===== src/rtl/spi_flash_cmd_engine.sv =====
// rtl/spi_flash_cmd_engine.sv - SPI mode-0 flash master: opcode, address, dummy and data phases over byte streams
module spi_flash_cmd_engine #(
  parameter int NUM_CS     = 2,
  parameter int CS_W       = 3,
  parameter int CLK_DIV    = 2,
  parameter int LEN_W      = 16,
  parameter int CS_GAP_CYC = 4
) (
  input  logic              FAB_CCC_GL0,
  input  logic              FAB_RESET_N,
  input  logic              CMD_VALID,
  output logic              CMD_READY,
  input  logic [7:0]        CMD_OPCODE,
  input  logic [31:0]       CMD_ADDR,
  input  logic [2:0]        CMD_ADDR_BYTES,
  input  logic [3:0]        CMD_DUMMY,
  input  logic [LEN_W-1:0]  CMD_LEN,
  input  logic              CMD_WRITE,
  input  logic [CS_W-1:0]   CMD_CS,
  input  logic [7:0]        WR_DATA,
  input  logic              WR_VALID,
  output logic              WR_READY,
  output logic [7:0]        RD_DATA,
  output logic              RD_VALID,
  input  logic              RD_READY,
  output logic              BUSY,
  output logic              DONE,
  output logic              ERR,
  output logic              SPI_CLK,
  output logic              SPI_DO,
  input  logic              SPI_DI,
  output logic [NUM_CS-1:0] SPI_SS_N
);
  localparam int DIV_W = (CLK_DIV > 1) ? $clog2(CLK_DIV) : 1;
  localparam int GAP_W = (CS_GAP_CYC > 1) ? $clog2(CS_GAP_CYC) : 1;

  typedef enum logic [3:0] {
    IDLE, REJECT, CS_SETUP, OPCODE, ADDR, DUMMY, DATA, CS_HOLD, CS_GAP
  } state_t;

  state_t state, state_n, after_unit, after_addr, after_dummy;

  logic [31:0]       addr_q;
  logic [2:0]        ab_q;
  logic [3:0]        dummy_q;
  logic [LEN_W-1:0]  len_q, left;
  logic              wr_q;
  logic [DIV_W-1:0]  div_cnt;
  logic [GAP_W-1:0]  gap_cnt;
  logic [2:0]        bit_cnt;
  logic [7:0]        sh;
  logic [6:0]        rx;
  logic              sclk, byte_ready, rd_valid;
  logic [7:0]        rd_data;
  logic [NUM_CS-1:0] ss_n;
  logic              accept, bad_cmd, shift_st, running, tick, rise, fall, unit_end, rd_slot;

  function automatic logic [7:0] addr_byte(input logic [1:0] idx);
    return addr_q[{idx, 3'b000} +: 8];
  endfunction

  assign accept   = (state == IDLE) && CMD_VALID;
  assign bad_cmd  = ({1'b0, CMD_CS} >= (CS_W+1)'(NUM_CS)) || (CMD_ADDR_BYTES > 3'd4);
  assign shift_st = state inside {OPCODE, ADDR, DUMMY, DATA};
  assign rd_slot  = !rd_valid || RD_READY;
  // The DATA phase parks with SCLK low until the next byte (write) or a free read slot is available.
  assign running  = shift_st && !(state == DATA && !byte_ready);
  assign tick     = (div_cnt == DIV_W'(CLK_DIV - 1));
  assign rise     = running && tick && !sclk;
  assign fall     = running && tick && sclk;
  assign unit_end = fall && (state == DUMMY || bit_cnt == 3'd7);

  assign CMD_READY = (state == IDLE);
  assign BUSY      = (state != IDLE);
  assign DONE      = (state == REJECT) || (state == CS_GAP && gap_cnt == '0);
  assign ERR       = (state == REJECT);
  assign WR_READY  = (state == DATA) && wr_q && !byte_ready && WR_VALID;
  assign SPI_CLK   = sclk;
  assign SPI_DO    = (state == OPCODE || state == ADDR || (state == DATA && wr_q && byte_ready)) ? sh[7] : 1'b0;
  assign SPI_SS_N  = ss_n;
  assign RD_DATA   = rd_data;
  assign RD_VALID  = rd_valid;

  always_ff @(posedge FAB_CCC_GL0 or negedge FAB_RESET_N) begin
    if (!FAB_RESET_N) state <= IDLE;
    else              state <= state_n;
  end

  always_comb begin
    state_n     = state;
    after_dummy = (len_q != '0) ? DATA : CS_HOLD;
    after_addr  = (dummy_q != 4'd0) ? DUMMY : after_dummy;
    after_unit  = CS_HOLD;
    case (state)
      OPCODE:  after_unit = (ab_q != 3'd0) ? ADDR : after_addr;
      ADDR:    after_unit = (left == LEN_W'(1)) ? after_addr : ADDR;
      DUMMY:   after_unit = (left == LEN_W'(1)) ? after_dummy : DUMMY;
      DATA:    after_unit = (left == LEN_W'(1)) ? CS_HOLD : DATA;
      default: after_unit = CS_HOLD;
    endcase
    case (state)
      IDLE:                       if (CMD_VALID) state_n = bad_cmd ? REJECT : CS_SETUP;
      REJECT:                     state_n = IDLE;
      CS_SETUP:                   if (tick) state_n = OPCODE;
      OPCODE, ADDR, DUMMY, DATA:  if (unit_end) state_n = after_unit;
      CS_HOLD:                    if (tick) state_n = CS_GAP;
      CS_GAP:                     if (gap_cnt == GAP_W'(CS_GAP_CYC - 1)) state_n = IDLE;
      default:                    state_n = IDLE;
    endcase
  end

  always_ff @(posedge FAB_CCC_GL0 or negedge FAB_RESET_N) begin
    if (!FAB_RESET_N) begin
      addr_q     <= '0;
      ab_q       <= '0;
      dummy_q    <= '0;
      len_q      <= '0;
      left       <= '0;
      wr_q       <= 1'b0;
      div_cnt    <= '0;
      gap_cnt    <= '0;
      bit_cnt    <= '0;
      sh         <= '0;
      rx         <= '0;
      sclk       <= 1'b0;
      byte_ready <= 1'b0;
      rd_valid   <= 1'b0;
      rd_data    <= '0;
      ss_n       <= '1;
    end else begin
      if (accept) begin
        addr_q  <= CMD_ADDR;
        ab_q    <= CMD_ADDR_BYTES;
        dummy_q <= CMD_DUMMY;
        len_q   <= CMD_LEN;
        wr_q    <= CMD_WRITE;
        sh      <= CMD_OPCODE;
        bit_cnt <= '0;
      end

      if (accept && !bad_cmd)          ss_n <= ~(NUM_CS'(1) << CMD_CS);
      else if (state == CS_HOLD && tick) ss_n <= '1;

      if (state inside {CS_SETUP, CS_HOLD} || running) div_cnt <= tick ? '0 : div_cnt + DIV_W'(1);
      else                                             div_cnt <= '0;

      gap_cnt <= (state == CS_GAP) ? gap_cnt + GAP_W'(1) : '0;

      if (!shift_st)           sclk <= 1'b0;
      else if (running && tick) sclk <= ~sclk;

      if (state == DATA && !byte_ready) begin
        if (wr_q && WR_VALID) begin
          sh         <= WR_DATA;
          byte_ready <= 1'b1;
        end else if (!wr_q && rd_slot) begin
          byte_ready <= 1'b1;
        end
      end

      if (rd_valid && RD_READY) rd_valid <= 1'b0;
      if (rise) begin
        rx <= {rx[5:0], SPI_DI};
        if (state == DATA && !wr_q && bit_cnt == 3'd7) begin
          rd_data  <= {rx, SPI_DI};
          rd_valid <= 1'b1;
        end
      end

      if (fall) begin
        if (unit_end) begin
          bit_cnt <= '0;
          case (state_n)
            ADDR: begin
              if (state == OPCODE) begin
                left <= LEN_W'(ab_q);
                sh   <= addr_byte(2'(ab_q - 3'd1));
              end else begin
                left <= left - LEN_W'(1);
                sh   <= addr_byte(2'(left - LEN_W'(2)));
              end
            end
            DUMMY: left <= (state == DUMMY) ? left - LEN_W'(1) : LEN_W'(dummy_q);
            DATA: begin
              left       <= (state == DATA) ? left - LEN_W'(1) : len_q;
              byte_ready <= 1'b0;
            end
            default: ;
          endcase
        end else begin
          bit_cnt <= bit_cnt + 3'd1;
          sh      <= {sh[6:0], 1'b0};
        end
      end
    end
  end
endmodule


===== config.mk =====
export PLATFORM = ihp-sg13g2
export DESIGN_NAME = spi_flash_cmd_engine
export DESIGN_NICKNAME = d
export VERILOG_FILES = /design/src/rtl/spi_flash_cmd_engine.sv
export SDC_FILE = /design/constraint.sdc
export NUM_CORES = 1
export LEC_CHECK = 0
export ABC_AREA = 0
export BUFFER_PORTS_ARGS = -buffer_cell sg13g2_buf_4
export CAP_MARGIN = 25
export CORE_ASPECT_RATIO = 0.5
export CORE_MARGIN = 35
export CORE_UTILIZATION = 52
export DETAILED_ROUTE_END_ITERATION = 16
export PLACE_DENSITY = 0.77
export SKIP_CTS_REPAIR_TIMING = 1
export SLEW_MARGIN = 20
export SYNTH_ARGS = -nofsm -noshare
export SYNTH_HDL_FRONTEND = slang
export SYNTH_SLANG_ARGS = --single-unit

===== constraint.sdc =====
create_clock -name FAB_CCC_GL0 -period 1.8 [get_ports FAB_CCC_GL0]
set_input_delay 0.18 -clock FAB_CCC_GL0 [delete_from_list [all_inputs] [get_ports FAB_CCC_GL0]]
set_output_delay 0.18 -clock FAB_CCC_GL0 [all_outputs]
set_load 0.02 [all_outputs]

Yosys cells after proc, flatten, opt, wreduce, memory -nomap -nowiden
Cells that the tools add are included.
{"block": "totals", "register_bits": 110, "latch_bits": 0, "ramBits": 0, "rom_bits": 0, "output_inout_bits": 18, "wordCells": 136, "mem_count": 0}
{"block": "op_classes", "n_addsub": 6, "mul": 0, "n_div": 0, "magnitude_cmp": 2, "eq_ne": 15, "n_shift": 3, "n_mux": 45, "bitwise_logic": 2, "reduce_logical": 46}
{"operator": "$shiftx A32 B6 Y8", "n": 2}
{"operator": "$mux W8", "n": 7}
{"operator": "$mux W16", "n": 3}
{"operator": "$pmux W16 S3", "n": 1}
{"operator": "$eq A4 B3 Y1 const B", "n": 7}
{"operator": "$mux W4", "n": 5}
{"operator": "$pmux W4 S5", "n": 1}
{"operator": "$logic_and A1 B1 Y1", "n": 19}
{"operator": "$eq A16 B1 Y1 const B", "n": 1}
{"operator": "$mux W1", "n": 16}
{"operator": "$mux W2", "n": 8}
{"operator": "$reduce_bool A16 Y1", "n": 1}
{"operator": "$sub A16 B1 Y16 const B", "n": 1}
{"operator": "$reduce_bool A4 Y1", "n": 3}
{"operator": "$mux W3", "n": 3}
{"operator": "$eq A4 B2 Y1 const B", "n": 2}
{"operator": "$pmux W2 S4", "n": 1}
{"operator": "$logic_or A1 B1 Y1", "n": 7}
{"operator": "$logic_not A1 Y1", "n": 6}
{"operator": "$reduce_bool A2 Y1", "n": 3}
{"operator": "$reduce_bool A3 Y1", "n": 2}
{"operator": "$eq A4 B1 Y1 const B", "n": 1}
{"operator": "$eq A4 B4 Y1 const B", "n": 1}
{"operator": "$logic_not A4 Y1", "n": 1}
{"operator": "17 further kinds", "n": 17}

Depth between registers and ports, before layout
Gate-level depths: netlist of run 1.
{"block": "depth", "ltp_word": 13, "mapped_depth": 14}

Least setup slack after synthesis of run 1
No wires, ideal clock.
{"block": "synth_path", "kind": "reg-to-reg", "from": "register state[1]", "to": "register dummy_q[3]", "setup_ns": 0.122, "arrival_time_ns": 1.771, "setup_slack_ns": -0.093, "path_stages_with_launch": 9, "period_less_slack_ns": 1.893, "path_cell_list": "dfrbpq_1 -> buf_4 -> nor4_1 -> and2_1 -> buf_1 -> buf_2 -> buf_1 -> buf_1 -> mux2_1"}
{"block": "synth_between", "elab_chain_cells": 2}
{"item": "from (decl)", "line_no": "41", "text": "state_t state, state_n, after_unit, after_addr, after_dummy;"}
{"item": "from (signal assigned)", "line_no": "86", "text": "else state <= state_n;"}
{"item": "$logic_not A4 Y1"}
{"item": "via CMD_READY", "line_no": "12", "text": "output logic CMD_READY,"}
{"item": "$logic_and A1 B1 Y1", "line_no": "62", "text": "assign accept = (state == IDLE) && CMD_VALID;"}
{"item": "to (signal assigned)", "line_no": "116", "text": "dummy_q <= '0;"}
{"item": "to (signal assigned)", "line_no": "134", "text": "dummy_q <= CMD_DUMMY;"}
{"item": "to (decl)", "line_no": "45", "text": "logic [3:0] dummy_q;"}
The timed path passes the listed nets, and every way through them passes these cells.
A chain may end at the register's enable or synchronous reset.

Worst setup path after layout of run 1
{"block": "layout_path", "from": "register left[3]", "to": "register left[2]"}
{"block": "layout_between", "elab_chain_cells": 8, "elab_cells_between_ends": 13, "cone_classes": "eq/ne: 4; mux: 7; reduce/logical: 2"}
{"item": "from (decl)", "line_no": "46", "text": "logic [LEN_W-1:0] len_q, left;"}
{"item": "from (signal assigned)", "line_no": "176", "text": "left <= LEN_W'(ab_q);"}
{"item": "from (signal assigned)", "line_no": "179", "text": "left <= left - LEN_W'(1);"}
{"item": "from (signal assigned)", "line_no": "183", "text": "DUMMY: left <= (state == DUMMY) ? left - LEN_W'(1) : LEN_W'(dummy_q);"}
{"item": "$eq A16 B1 Y1 *", "line_no": "96, 97, 98"}
{"item": "$mux W1 (tied with other cells)", "line_no": "98", "text": "DATA: after_unit = (left == LEN_W'(1)) ? CS_HOLD : DATA;"}
{"item": "$pmux W2 S4 *", "line_no": "94", "text": "case (state)"}
{"item": "$mux W4 *", "line_no": "105", "text": "OPCODE, ADDR, DUMMY, DATA: if (unit_end) state_n = after_unit;"}
{"item": "$pmux W4 S5 *", "line_no": "101", "text": "case (state)"}
{"item": "via state_n[0]", "line_no": "41"}
{"item": "$eq A4 B3 Y1", "line_no": "173", "text": "case (state_n)"}
{"item": "$reduce_bool A3 Y1 (no line)"}
{"item": "$reduce_and A3 Y1 (no line)"}
Mark *: on every way through the listed nets, which the timed path passes. The rest lies on a longest branch.

==> impl_metrics.csv, run 1 <==
group,metric,value,unit
run,max_cap_violations,0,
placed_design,numPlacedInstances,778,
power_and_ir_drop,worst_ir_drop_vdd,0.009183,V
timing,timing.max_slew.rel_slack,83.88,%
worst_setup_path,start_kind,"register",
final_layout,regArea,5396,sq um
routing,antenna_violating_nets_left,0,
logic_synthesis,syn_area,11140,sq um
global_routing,antenna_found_initial,0,
timing,final_max_slew_violation_count,0,
outcome,violations,"fanout limit, setup timing",
timing,setup_viol,21,
clocking,max-clock-path-buffers,2,
final_layout,syn2layout_area_growth,29.28,%
logic_synthesis,netlist_instances,586,
global_routing,first_global_vias,5324,
routing,detailed_router_s_first_iteration_violation_count,317,
global_routing,grt-ovfl-total,0,
global_routing,maximum_number_of_pins_on_one_net_before_global_route_repair,17,
floorplanning,dieWidth,277.0,microns
worst_setup_path,setup.worst_path.class,"reg2reg",
routing,drtPass1Iterations,4,
timing,timing.final.hold_violations,0,
floorplanning,core.rowCount,26,
routing,vias_per_cell,6.318,
floorplanning,die_height,173.5,microns
logic_synthesis,synthesis.nets,667,
clocking,h-tree-depth,4,
routing,drcViolationCount,0,
logic_synthesis,synth-main-ff-cell,"sg13g2_dfrbpq_1",
worst_setup_path,timing.critical_path.to_type,"register",
floorplanning,tapCellCount,0,
logic_synthesis,synthesis.yosys.warnings,1,
clocking,worst_skew_pair.late_latency,0.30,ns
final_layout,layout-drive-gt1-share,22.82,%
outcome,status,"finished, violations left",
worst_setup_path,critPathRequiredTime,1.98,ns
clocking,clkTransAtPathRegs,0.03,ns
floorplanning,floorplan.initialDensity,54.80,%
clocking,root_buffer,"sg13g2_buf_8",
timing,number_of_max_fanout_violations_in_the_final_report,1,
timing,finalCriticalPeriod,1.891,ns
placed_design,gp_routability_congestion,0.4999,
global_routing,grt_first_pass_wirelength,36.40,mm
clocking,cts_tree,"done",
placed_design,hpwlAfterDp,18.84,mm
floorplanning,fp.coreArea,20330,sq um
routing,avgRoutedWirePerCell,29.75,microns
final_layout,fillerInstances,896,
timing,maxClockFrequency,528.8,MHz
timing,rsz0062_at_grt,"yes",
routing,detailroute.via_count,5149,
worst_setup_path,path_max_fanout,5,
timing,final_min_period_over_clock_period,105.1,%
floorplanning,ios,99,
final_layout,final_cells,815,
clocking,cts_buf_count,17,
power_and_ir_drop,leakagePower,491.2,nW
worst_setup_path,cp_arrival,2.07,ns
final_layout,finished_core_util,70.85,%
floorplanning,die_area,48060,sq um
routing,routed_wl,24.25,mm
final_layout,nNetsFinal,896,
global_routing,gr-usage-all-layers,6.415,%
logic_synthesis,synthDistinctLibCells,30,
placed_design,port_buffers,98,
logic_synthesis,ys_seq_area_share,48.37,%
timing,worst_slack,-0.09115,ns
power_and_ir_drop,power,6.258,mW
min_path,worstHoldPathType,"in2reg",
power_and_ir_drop,power_density,434.4,nW/um^2
final_layout,ant_diodes,0,
timing,worstMarginPinSlew,0.4043,ns
final_layout,multiInputGateArea,5420,sq um
timing,worst_clock_skew,0.006634,ns
logic_synthesis,post_synth.cell_area_avg,19.01,sq um
clocking,clock_sinks,110,
logic_synthesis,flop_and_latch_count_out_of_synthesis,110,
-- worst paths after layout --
kind                                      start                endpoint  slack (ns)  cells past startpoint
setup / recovery            left[3]$_DFFE_PN0P_     left[2]$_DFFE_PN0P_       -0.09                     11
setup reg to reg            left[3]$_DFFE_PN0P_     left[2]$_DFFE_PN0P_       -0.09                     11
hold reg to reg            gap_cnt[0]$_DFF_PN0_    gap_cnt[0]$_DFF_PN0_        0.30                      1
max in group asynchronous           FAB_RESET_N  addr_q[30]$_DFFE_PN0P_        1.11                      4
hold / removal                CMD_ADDR_BYTES[0]     ab_q[0]$_DFFE_PN0P_        0.06                      3
min in group asynchronous           FAB_RESET_N   addr_q[0]$_DFFE_PN0P_        0.09                      1
-- sequential cells by signal (all words and copies together) (netlist names), 2 cells and up --
| name | cells |
|---|---|
| addr_q | 32 |
| bit_cnt | 3 |
| SPI_SS_N | 2 |
| RD_DATA | 8 |
| ab_q | 3 |
| len_q | 16 |
| rx | 7 |
| dummy_q | 4 |
| state | 4 |
| sh | 8 |
| gap_cnt | 2 |
| left | 16 |
-- worst max-delay path, cell delays in order (launching register included) --
cell,delay (ns)
sg13g2_dfrbpq_1,0.19
sg13g2_nor4_2,0.18
sg13g2_and3_1,0.17
sg13g2_nand4_1,0.14
sg13g2_a221oi_1,0.26
sg13g2_a22oi_1,0.14
sg13g2_buf_2,0.11
sg13g2_buf_2,0.08
sg13g2_and2_2,0.11
sg13g2_or2_1,0.14
sg13g2_o21ai_1,0.13
sg13g2_mux2_1,0.12
-- where the power goes --
group | internal, mW | switching, mW
Clock | 1.33 | 0.689
Combinational | 0.405 | 0.246
Sequential | 3.50 | 0.0827
-- synthesized netlist by cell type, types with 15 or more instances --
cell type	count	area, sq um
sg13g2_nand3_1	15	136.1
sg13g2_or2_1	19	172.4
sg13g2_a22oi_1	15	162.7
sg13g2_dfrbpq_1	110	5389
sg13g2_mux4_1	16	609.6
sg13g2_buf_1	29	210.5
sg13g2_mux2_1	95	1724
sg13g2_nor2_1	34	246.8
sg13g2_nand2b_1	21	190.5
sg13g2_o21ai_1	52	471.7
sg13g2_nand2_1	28	203.2
sg13g2_a21oi_1	30	272.2
-- logic make-up (layout without fill, tap and decap cells) --
group | count (synthesis) | in the layout | synth area share [%]
xor+xnor | 5 | 5 | 0.6514
flops | 110 | 110 | 48.37
compound gates | 116 | 116 | 10.45
buf+inv | 58 | 287 | 4.429
mux | 111 | 111 | 20.94
simple gates | 186 | 186 | 15.16
-- placed cells by master (no fill, tap or decap), types with 4 or more instances in the layout --
| cell type | n |
|---|---|
| sg13g2_a21o_1 | 9 |
| sg13g2_a21oi_1 | 22 |
| sg13g2_a21oi_2 | 8 |
| sg13g2_a221oi_1 | 9 |
| sg13g2_a22oi_1 | 15 |
| sg13g2_and2_1 | 9 |
| sg13g2_and2_2 | 4 |
| sg13g2_buf_1 | 123 |
| sg13g2_buf_16 | 16 |
| sg13g2_buf_2 | 21 |
| sg13g2_buf_4 | 102 |
| sg13g2_buf_8 | 9 |
| sg13g2_dfrbpq_1 | 106 |
| sg13g2_dfrbpq_2 | 4 |
| sg13g2_inv_1 | 16 |
| sg13g2_mux2_1 | 95 |
| sg13g2_mux4_1 | 16 |
| sg13g2_nand2_1 | 27 |
| sg13g2_nand2b_1 | 20 |
| sg13g2_nand3_1 | 15 |
| sg13g2_nand3b_1 | 5 |
| sg13g2_nand4_1 | 4 |
| sg13g2_nor2_1 | 32 |
| sg13g2_nor2b_1 | 10 |
| sg13g2_nor3_1 | 10 |
| sg13g2_nor3_2 | 4 |
| sg13g2_nor4_1 | 5 |
| sg13g2_nor4_2 | 8 |
| sg13g2_o21ai_1 | 52 |
| sg13g2_or2_1 | 17 |
| sg13g2_xnor2_1 | 5 |
-- per-stage QoR --
step                      hold WS (ns)  setup TNS (ns)  setup slack [ns]  area [sq um]
final                          0.05871         -0.6746          -0.09115         14400
after global routing           0.03762          -2.734           -0.1846         14400
after CTS                      0.03587         -0.6060          -0.08520         13990
after detailed placement        0.2916         -0.1075          -0.04309         13230
after global placement          0.2850               0           0.01886         13230
after floorplan                 0.2696               0           0.08259         11150
-- area by class of cell --
cell class              count  area share (%)
multi-input cells         418           37.62
flip-flops and latches    110           37.46
repair buffers            254           19.11
clock buffers              17           5.202
inverters                  14          0.5290
clock inverters             2         0.07558
-- metal layers --
layer / track usage (%) / wire [microns] / vias up
Metal1: - / - / 2677
Metal2: 16.87 / 13950 / 2334
Metal3: 9.514 / 9524 / 138
Metal4: 0 / 772 / 0
Metal5: 0 / 0 / -
Note: power is estimated with default switching activity, not from simulation.
==> run 2, diff against run 1 <==
Settings changed: GPL_TIMING_DRIVEN from default to 0.
==> run 2 against run 1 <==
Flip-flop and latch count is the same. Critical path type unchanged. The run still ends with fanout limit, setup timing unresolved. Clock power is essentially flat. Largest power group unchanged. Fmax shrank 4.9%.
==> impl_metrics.csv, run 2 (same netlist as run 1, synthesis figures left out) <==
group,metric,value,unit
outcome,status,"finished, violations left",
outcome,violations,"fanout limit, setup timing",
floorplanning,dieWidth,277.0,microns
routing,drcViolationCount,0,
floorplanning,tapCellCount,0,
routing,antenna_violating_nets_left,0,
timing,maxClockFrequency,502.9,MHz
worst_setup_path,crit_slowest_cell,"sg13g2_dfrbpq_2",
global_routing,grt_first_pass_wirelength,36.42,mm
global_routing,first_global_vias,5115,
final_layout,design_area,14510,sq um
global_routing,global_route.peak_usage_layer,"Metal2",
timing,setup_viol,24,
clocking,clock_sinks,110,
floorplanning,core.rowCount,26,
worst_setup_path,timing.critical_path.to_type,"register",
global_routing,maximum_number_of_pins_on_one_net_before_global_route_repair,17,
run,max_cap_violations,0,
routing,drtPass1Iterations,4,
timing,timing.max_slew.rel_slack,84.51,%
global_routing,groute.layer.metal3.usage,9.985,%
worst_setup_path,path_max_fanout,8,
timing,final_min_period_over_clock_period,110.5,%
worst_setup_path,critical_path.n_buffers_inverters,6,
worst_setup_path,critical_path.cell_chain,"buf_8 -> buf_16 -> nand2b_2 -> o21ai_1 -> buf_2 -> nand2_2 -> a221oi_1 -> a22oi_1 -> a221oi_1 -> buf_2 -> nand2b_1 -> buf_8 -> buf_1 -> a21oi_2 -> o21ai_1",
routing,routed_wl,25.65,mm
global_routing,antenna_found_initial,0,
timing,finalCriticalPeriod,1.988,ns
power_and_ir_drop,power_density,432.4,nW/um^2
global_routing,metal2_usage,16.73,%
routing,vias_per_cell,6.539,
power_and_ir_drop,worst_ir_drop_vdd,0.006047,V
final_layout,layout-drive-gt1-share,23.78,%
clocking,cts_buf_count,17,
placed_design,port_buffers,98,
floorplanning,floorplan.initialDensity,54.80,%
global_routing,grt-ovfl-total,0,
placed_design,cell_area_placed,12910,sq um
clocking,clkTransAtPathRegs,0.03,ns
timing,final_max_slew_violation_count,0,
power_and_ir_drop,p_seq_share,57.2,%
clocking,cts_tree,"done",
routing,avgRoutedWirePerCell,32.10,microns
worst_setup_path,worst_path_largest_cell_delay,0.20,ns
timing,hold_ws,0.05046,ns
timing,worst_slack,-0.1885,ns
clocking,h-tree-depth,4,
placed_design,dp_slack,-0.8644,ns
min_path,worstHoldPathType,"in2reg",
routing,detailed_router_s_first_iteration_violation_count,374,
placed_design,hpwlAfterDp,19.62,mm
power_and_ir_drop,sw_frac_of_total,16.33,%
final_layout,ant_diodes,0,
floorplanning,ios,99,
timing,worst_clock_skew,0.003161,ns
power_and_ir_drop,power_frac_clock,32.2,%
final_layout,largest_registers_ranked_by_flip_flop_count,"addr_q (32), left (16), len_q (16)",
worst_setup_path,setup.worst_path.class,"reg2reg",
worst_setup_path,cp_arrival,2.16,ns
power_and_ir_drop,leakagePower,496.8,nW
worst_setup_path,rrSetupSlack,-0.19,ns
worst_setup_path,path_delay_family,"compound AO/OA/AOI/OAI gates",
timing,worstMarginPinSlew,0.3884,ns
timing,number_of_max_fanout_violations_in_the_final_report,1,
floorplanning,die_height,173.5,microns
worst_setup_path,start_kind,"register",
clocking,root_buffer,"sg13g2_buf_8",
final_layout,registers.top_by_ff_count,"addr_q",
floorplanning,die_area,48060,sq um
final_layout,nNetsFinal,880,
clocking,worst_skew_pair.late_latency,0.30,ns
placed_design,gp_routability_congestion,0.4970,
worst_setup_path,critPathRequiredTime,1.97,ns
floorplanning,fp.coreArea,20330,sq um
final_layout,largest_register_ff_count,32,
power_and_ir_drop,share_comb_of_total_power,10.6,%
final_layout,final_cell_mix,"106 x sg13g2_buf_4, 102 x sg13g2_dfrbpq_1, 102 x sg13g2_buf_1",
routing,detailroute.via_count,5225,
final_layout,layout_commonest_cell,"sg13g2_buf_4",
timing,timing.final.hold_violations,0,
power_and_ir_drop,p_int,5.251,mW
clocking,max-clock-path-buffers,2,
final_layout,syn2layout_area_growth,30.26,%
power_and_ir_drop,netSwitchingPower,1.025,mW
timing,setup_total_negative_slack,-2.565,ns
global_routing,grt_util_metal4,0,%
final_layout,finished_core_util,71.38,%
timing,rsz0062_at_grt,"yes",
global_routing,gr-usage-all-layers,6.515,%
run 2: cell types whose count changed in the layout (fill, tap and decap cells not counted), sizes merged:
| cell | before | now |
|---|---|---|
| buf | 271 | 255 |
run 2: path summary, 6_finish.rpt:
kind,startpoint,endpoint,cells past startpoint
min in group asynchronous,FAB_RESET_N,rx[2]$_DFFE_PN0P_,2
worst min-delay path,CMD_ADDR_BYTES[0],ab_q[0]$_DFFE_PN0P_,3
worst max-delay path,state[1]$_DFF_PN0_,left[9]$_DFFE_PN0P_,15
max in group asynchronous,FAB_RESET_N,sh[3]$_DFF_PN0_,5
worst min register to register,gap_cnt[0]$_DFF_PN0_,gap_cnt[0]$_DFF_PN0_,1
worst max register to register,state[1]$_DFF_PN0_,left[9]$_DFFE_PN0P_,15
run 2: worst min-delay path: stages:
cell and delay (ns):
sg13g2_buf_4 0.06, sg13g2_nand2_1 0.03, sg13g2_o21ai_1 0.04
run 2: final cells by class:
cell class / count / area (sq um)
Sequential cell: 110 / 5403
Fill cell: 854 / 5819
Multi-Input combinational cell: 418 / 5392
Clock inverter: 2 / 10.89
Timing Repair Buffer: 200 / 2435
Inverter: 14 / 79.83
Buffer: 38 / 442.7
Clock buffer: 17 / 749.3
run 2: routing by layer:
layer	vias to the layer above	share of wire, %	wire [microns]
Metal5	-	0.28	73
Metal4	11	3.4	879
Metal3	158	40	10370
Metal2	2409	56	14330
Metal1	2647	-	-
run 2: through the flow:
| stage | total power, mW | std cells |
|---|---|---|
| final | 6.276 | 799 |
| after CTS | 6.256 | 749 |
| after floorplan | 3.976 | 586 |
| after global routing | 6.442 | 799 |
| after detailed placement | 4.240 | 730 |
| after global placement | 4.203 | 684 |
run 2: power groups by stage:
stage	clock, mW	combinational (mW)	sequential, mW
3_3_place_gp	0	0.593	3.61
6_report	2.02	0.667	3.59
4_1_cts	2.04	0.632	3.58
3_5_place_dp	0	0.627	3.61
5_1_grt	2.12	0.715	3.60
2_1_floorplan	0	0.394	3.58
==> run 3, diff against run 2 <==
Settings changed: CORE_UTILIZATION 52 to 50, PLACE_DENSITY 0.77 to 0.75.
==> run 3 against run 2 <==
The flow still finishes with violations (fanout limit, setup timing). First-iteration DRC count is 9.4% lower. Routed wire length decreased by 2.0%. Design area down 0.60%. Core utilization is 4.3 points lower. Power rose by 0.12%. Non-clock buffer count decreased by 16. Hold slack gained 0.017 ns. Sequential power is essentially flat.
==> impl_metrics.csv, run 3 (same netlist as run 1, synthesis figures left out) <==
group,metric,value,unit
clocking,root_buffer,"sg13g2_buf_8",
power_and_ir_drop,leakagePower,574.4,nW
floorplanning,fp.coreArea,21510,sq um
timing,finalCriticalPeriod,1.937,ns
worst_setup_path,critPathRequiredTime,1.98,ns
floorplanning,ios,99,
outcome,status,"finished, violations left",
worst_setup_path,worstSetupEndpoint,"left[4]$_DFFE_PN0P_",
worst_setup_path,cp_arrival,2.12,ns
worst_setup_path,crit_cells,16,
global_routing,grt_first_pass_wirelength,36.48,mm
final_layout,layout_commonest_cell,"sg13g2_buf_4",
routing,routed_wl,25.13,mm
routing,avgRoutedWirePerCell,32.09,microns
final_layout,largest_register_ff_count,32,
floorplanning,floorplan.initialDensity,51.81,%
timing,rsz0062_at_grt,"yes",
clocking,h-tree-depth,4,
floorplanning,tapCellCount,0,
routing,detailed_router_s_first_iteration_violation_count,339,
worst_setup_path,rrSetupSlack,-0.14,ns
routing,drtPass1Iterations,4,
timing,timing.final.hold_violations,0,
timing,worst_clock_skew,0.008250,ns
worst_setup_path,critical_path.cell_chain,"buf_8 -> buf_16 -> nand2b_2 -> o21ai_1 -> buf_2 -> nand2_2 -> a221oi_1 -> buf_1 -> a22oi_1 -> a221oi_1 -> buf_2 -> nand2b_1 -> buf_8 -> buf_1 -> a22oi_1 -> nand2_1",
timing,number_of_max_fanout_violations_in_the_final_report,1,
final_layout,nNetsFinal,864,
timing,worstMarginPinSlew,0.3906,ns
clocking,clock_sinks,110,
worst_setup_path,critPathLaunch,"state[1]$_DFF_PN0_",
final_layout,fillerInstances,943,
worst_setup_path,start_kind,"register",
worst_setup_path,path_max_fanout,8,
min_path,worstHoldPathType,"in2reg",
routing,metal4RoutedLength,822,microns
final_layout,registers.top_by_ff_count,"addr_q",
timing,final_max_slew_violation_count,0,
routing,antenna_violating_nets_left,0,
run,max_cap_violations,0,
timing,maxClockFrequency,516.2,MHz
worst_setup_path,critical_path.reg2reg.endpoint,"left[4]$_DFFE_PN0P_",
worst_setup_path,critical_path.n_buffers_inverters,7,
clocking,cts_buf_count,17,
final_layout,layout-drive-gt1-share,25.67,%
min_path,whs_path_depth,3,
routing,wl_metal3,9.849,mm
global_routing,antenna_found_initial,0,
worst_setup_path,rr_startpoint,"state[1]$_DFF_PN0_",
floorplanning,dieWidth,281.1,microns
timing,hold_ws,0.06742,ns
worst_setup_path,path_delay_family,"buffers and inverters",
worst_setup_path,timing.critical_path.to_type,"register",
placed_design,port_buffers,98,
clocking,worst_skew_pair.late_latency,0.30,ns
timing,timing.max_slew.rel_slack,84.42,%
timing,final_min_period_over_clock_period,107.6,%
clocking,max-clock-path-buffers,2,
final_layout,syn2layout_area_growth,29.47,%
global_routing,maximum_number_of_pins_on_one_net_before_global_route_repair,17,
timing,setup_viol,20,
final_layout,largest_registers_ranked_by_flip_flop_count,"addr_q (32), left (16), len_q (16)",
global_routing,grt-ovfl-total,0,
final_layout,ant_diodes,0,
timing,worst_slack,-0.1371,ns
power_and_ir_drop,power_density,435.5,nW/um^2
clocking,clkTransAtPathRegs,0.03,ns
worst_setup_path,crit_slowest_cell,"sg13g2_dfrbpq_2",
worst_setup_path,worst_path_largest_cell_delay,0.19,ns
final_layout,final_cell_mix,"108 x sg13g2_buf_4, 104 x sg13g2_dfrbpq_1, 95 x sg13g2_mux2_1",
global_routing,gr-usage-all-layers,6.337,%
routing,detailroute.via_count,5131,
floorplanning,core.rowCount,27,
routing,wirelength_metal2,14.41,mm
floorplanning,die_area,49350,sq um
power_and_ir_drop,worst_ir_drop_vdd,0.006080,V
outcome,violations,"fanout limit, setup timing",
global_routing,first_global_vias,5129,
power_and_ir_drop,power,6.283,mW
clocking,cts_tree,"done",
worst_setup_path,worst_r2r_path_depth,16,
worst_setup_path,setup.worst_path.class,"reg2reg",
routing,drcViolationCount,0,
placed_design,gp_routability_congestion,0.4904,
floorplanning,die_height,175.6,microns
routing,vias_per_cell,6.553,
placed_design,hpwlAfterDp,19.56,mm
run 3: worst min path at each step:
stage | startpoint | endpoint
global placement | gap_cnt[0]$_DFF_PN0_ | gap_cnt[0]$_DFF_PN0_
detailed placement | gap_cnt[0]$_DFF_PN0_ | gap_cnt[0]$_DFF_PN0_
finish | CMD_ADDR_BYTES[0] | ab_q[0]$_DFFE_PN0P_
CTS | SPI_DI | RD_DATA[0]$_DFFE_PN0P_
global route | CMD_LEN[8] | len_q[8]$_DFFE_PN0P_
floorplan | gap_cnt[0]$_DFF_PN0_ | gap_cnt[0]$_DFF_PN0_
run 3: layout make-up:
| type | instances | area (sq um) | area share [%] |
|---|---|---|---|
| flip-flops and latches | 110 | 5400 | 37.43 |
| multi-input cells | 418 | 5440 | 37.71 |
| plain buffers | 38 | 462.7 | 3.207 |
| repair buffers | 184 | 2281 | 15.81 |
| inverters | 14 | 83.46 | 0.5785 |
| clock inverters | 2 | 10.89 | 0.07546 |
| clock buffers | 17 | 749.3 | 5.194 |
run 3: report_power, final:
group          internal [mW]  switching [mW]
registers               3.50          0.0872
clock network           1.33           0.689
logic                  0.422           0.250
total                   5.26            1.03
run 3: routing by layer:
| layer | part of all wire (%) | global-route usage (%) |
|---|---|---|
| Metal3 | 39 | 9.467 |
| Metal2 | 57 | 16.64 |
| Metal4 | 3.3 | 0.03446 |
| Metal5 | 0.18 | 0 |
run 3: worst reg2reg max path, stage delays in order (launching register included):
cell and delay (ns):
sg13g2_dfrbpq_2 0.19, sg13g2_buf_8 0.08, sg13g2_buf_16 0.08, sg13g2_nand2b_2 0.11, sg13g2_o21ai_1 0.10, sg13g2_buf_2 0.12
sg13g2_nand2_2 0.08, sg13g2_a221oi_1 0.16, sg13g2_buf_1 0.13, sg13g2_a22oi_1 0.11, sg13g2_a221oi_1 0.18, sg13g2_buf_2 0.15
sg13g2_nand2b_1 0.09, sg13g2_buf_8 0.09, sg13g2_buf_1 0.07, sg13g2_a22oi_1 0.05, sg13g2_nand2_1 0.04
run 3: stage by stage:
step                cells  utilization (%)  TNS [ns]  setup slack [ns]  cell area, sq um
floorplan             586                -         0           0.08259             11150
global placement      684            58.47    -6.816           -0.2224             12580
detailed placement    731            60.06    -33.42           -0.9384             12920
CTS                   750            63.60    -33.29           -0.9480             13680
global route          783            67.08    -2.813           -0.1930             14430
finish                783            67.08    -1.821           -0.1371             14430
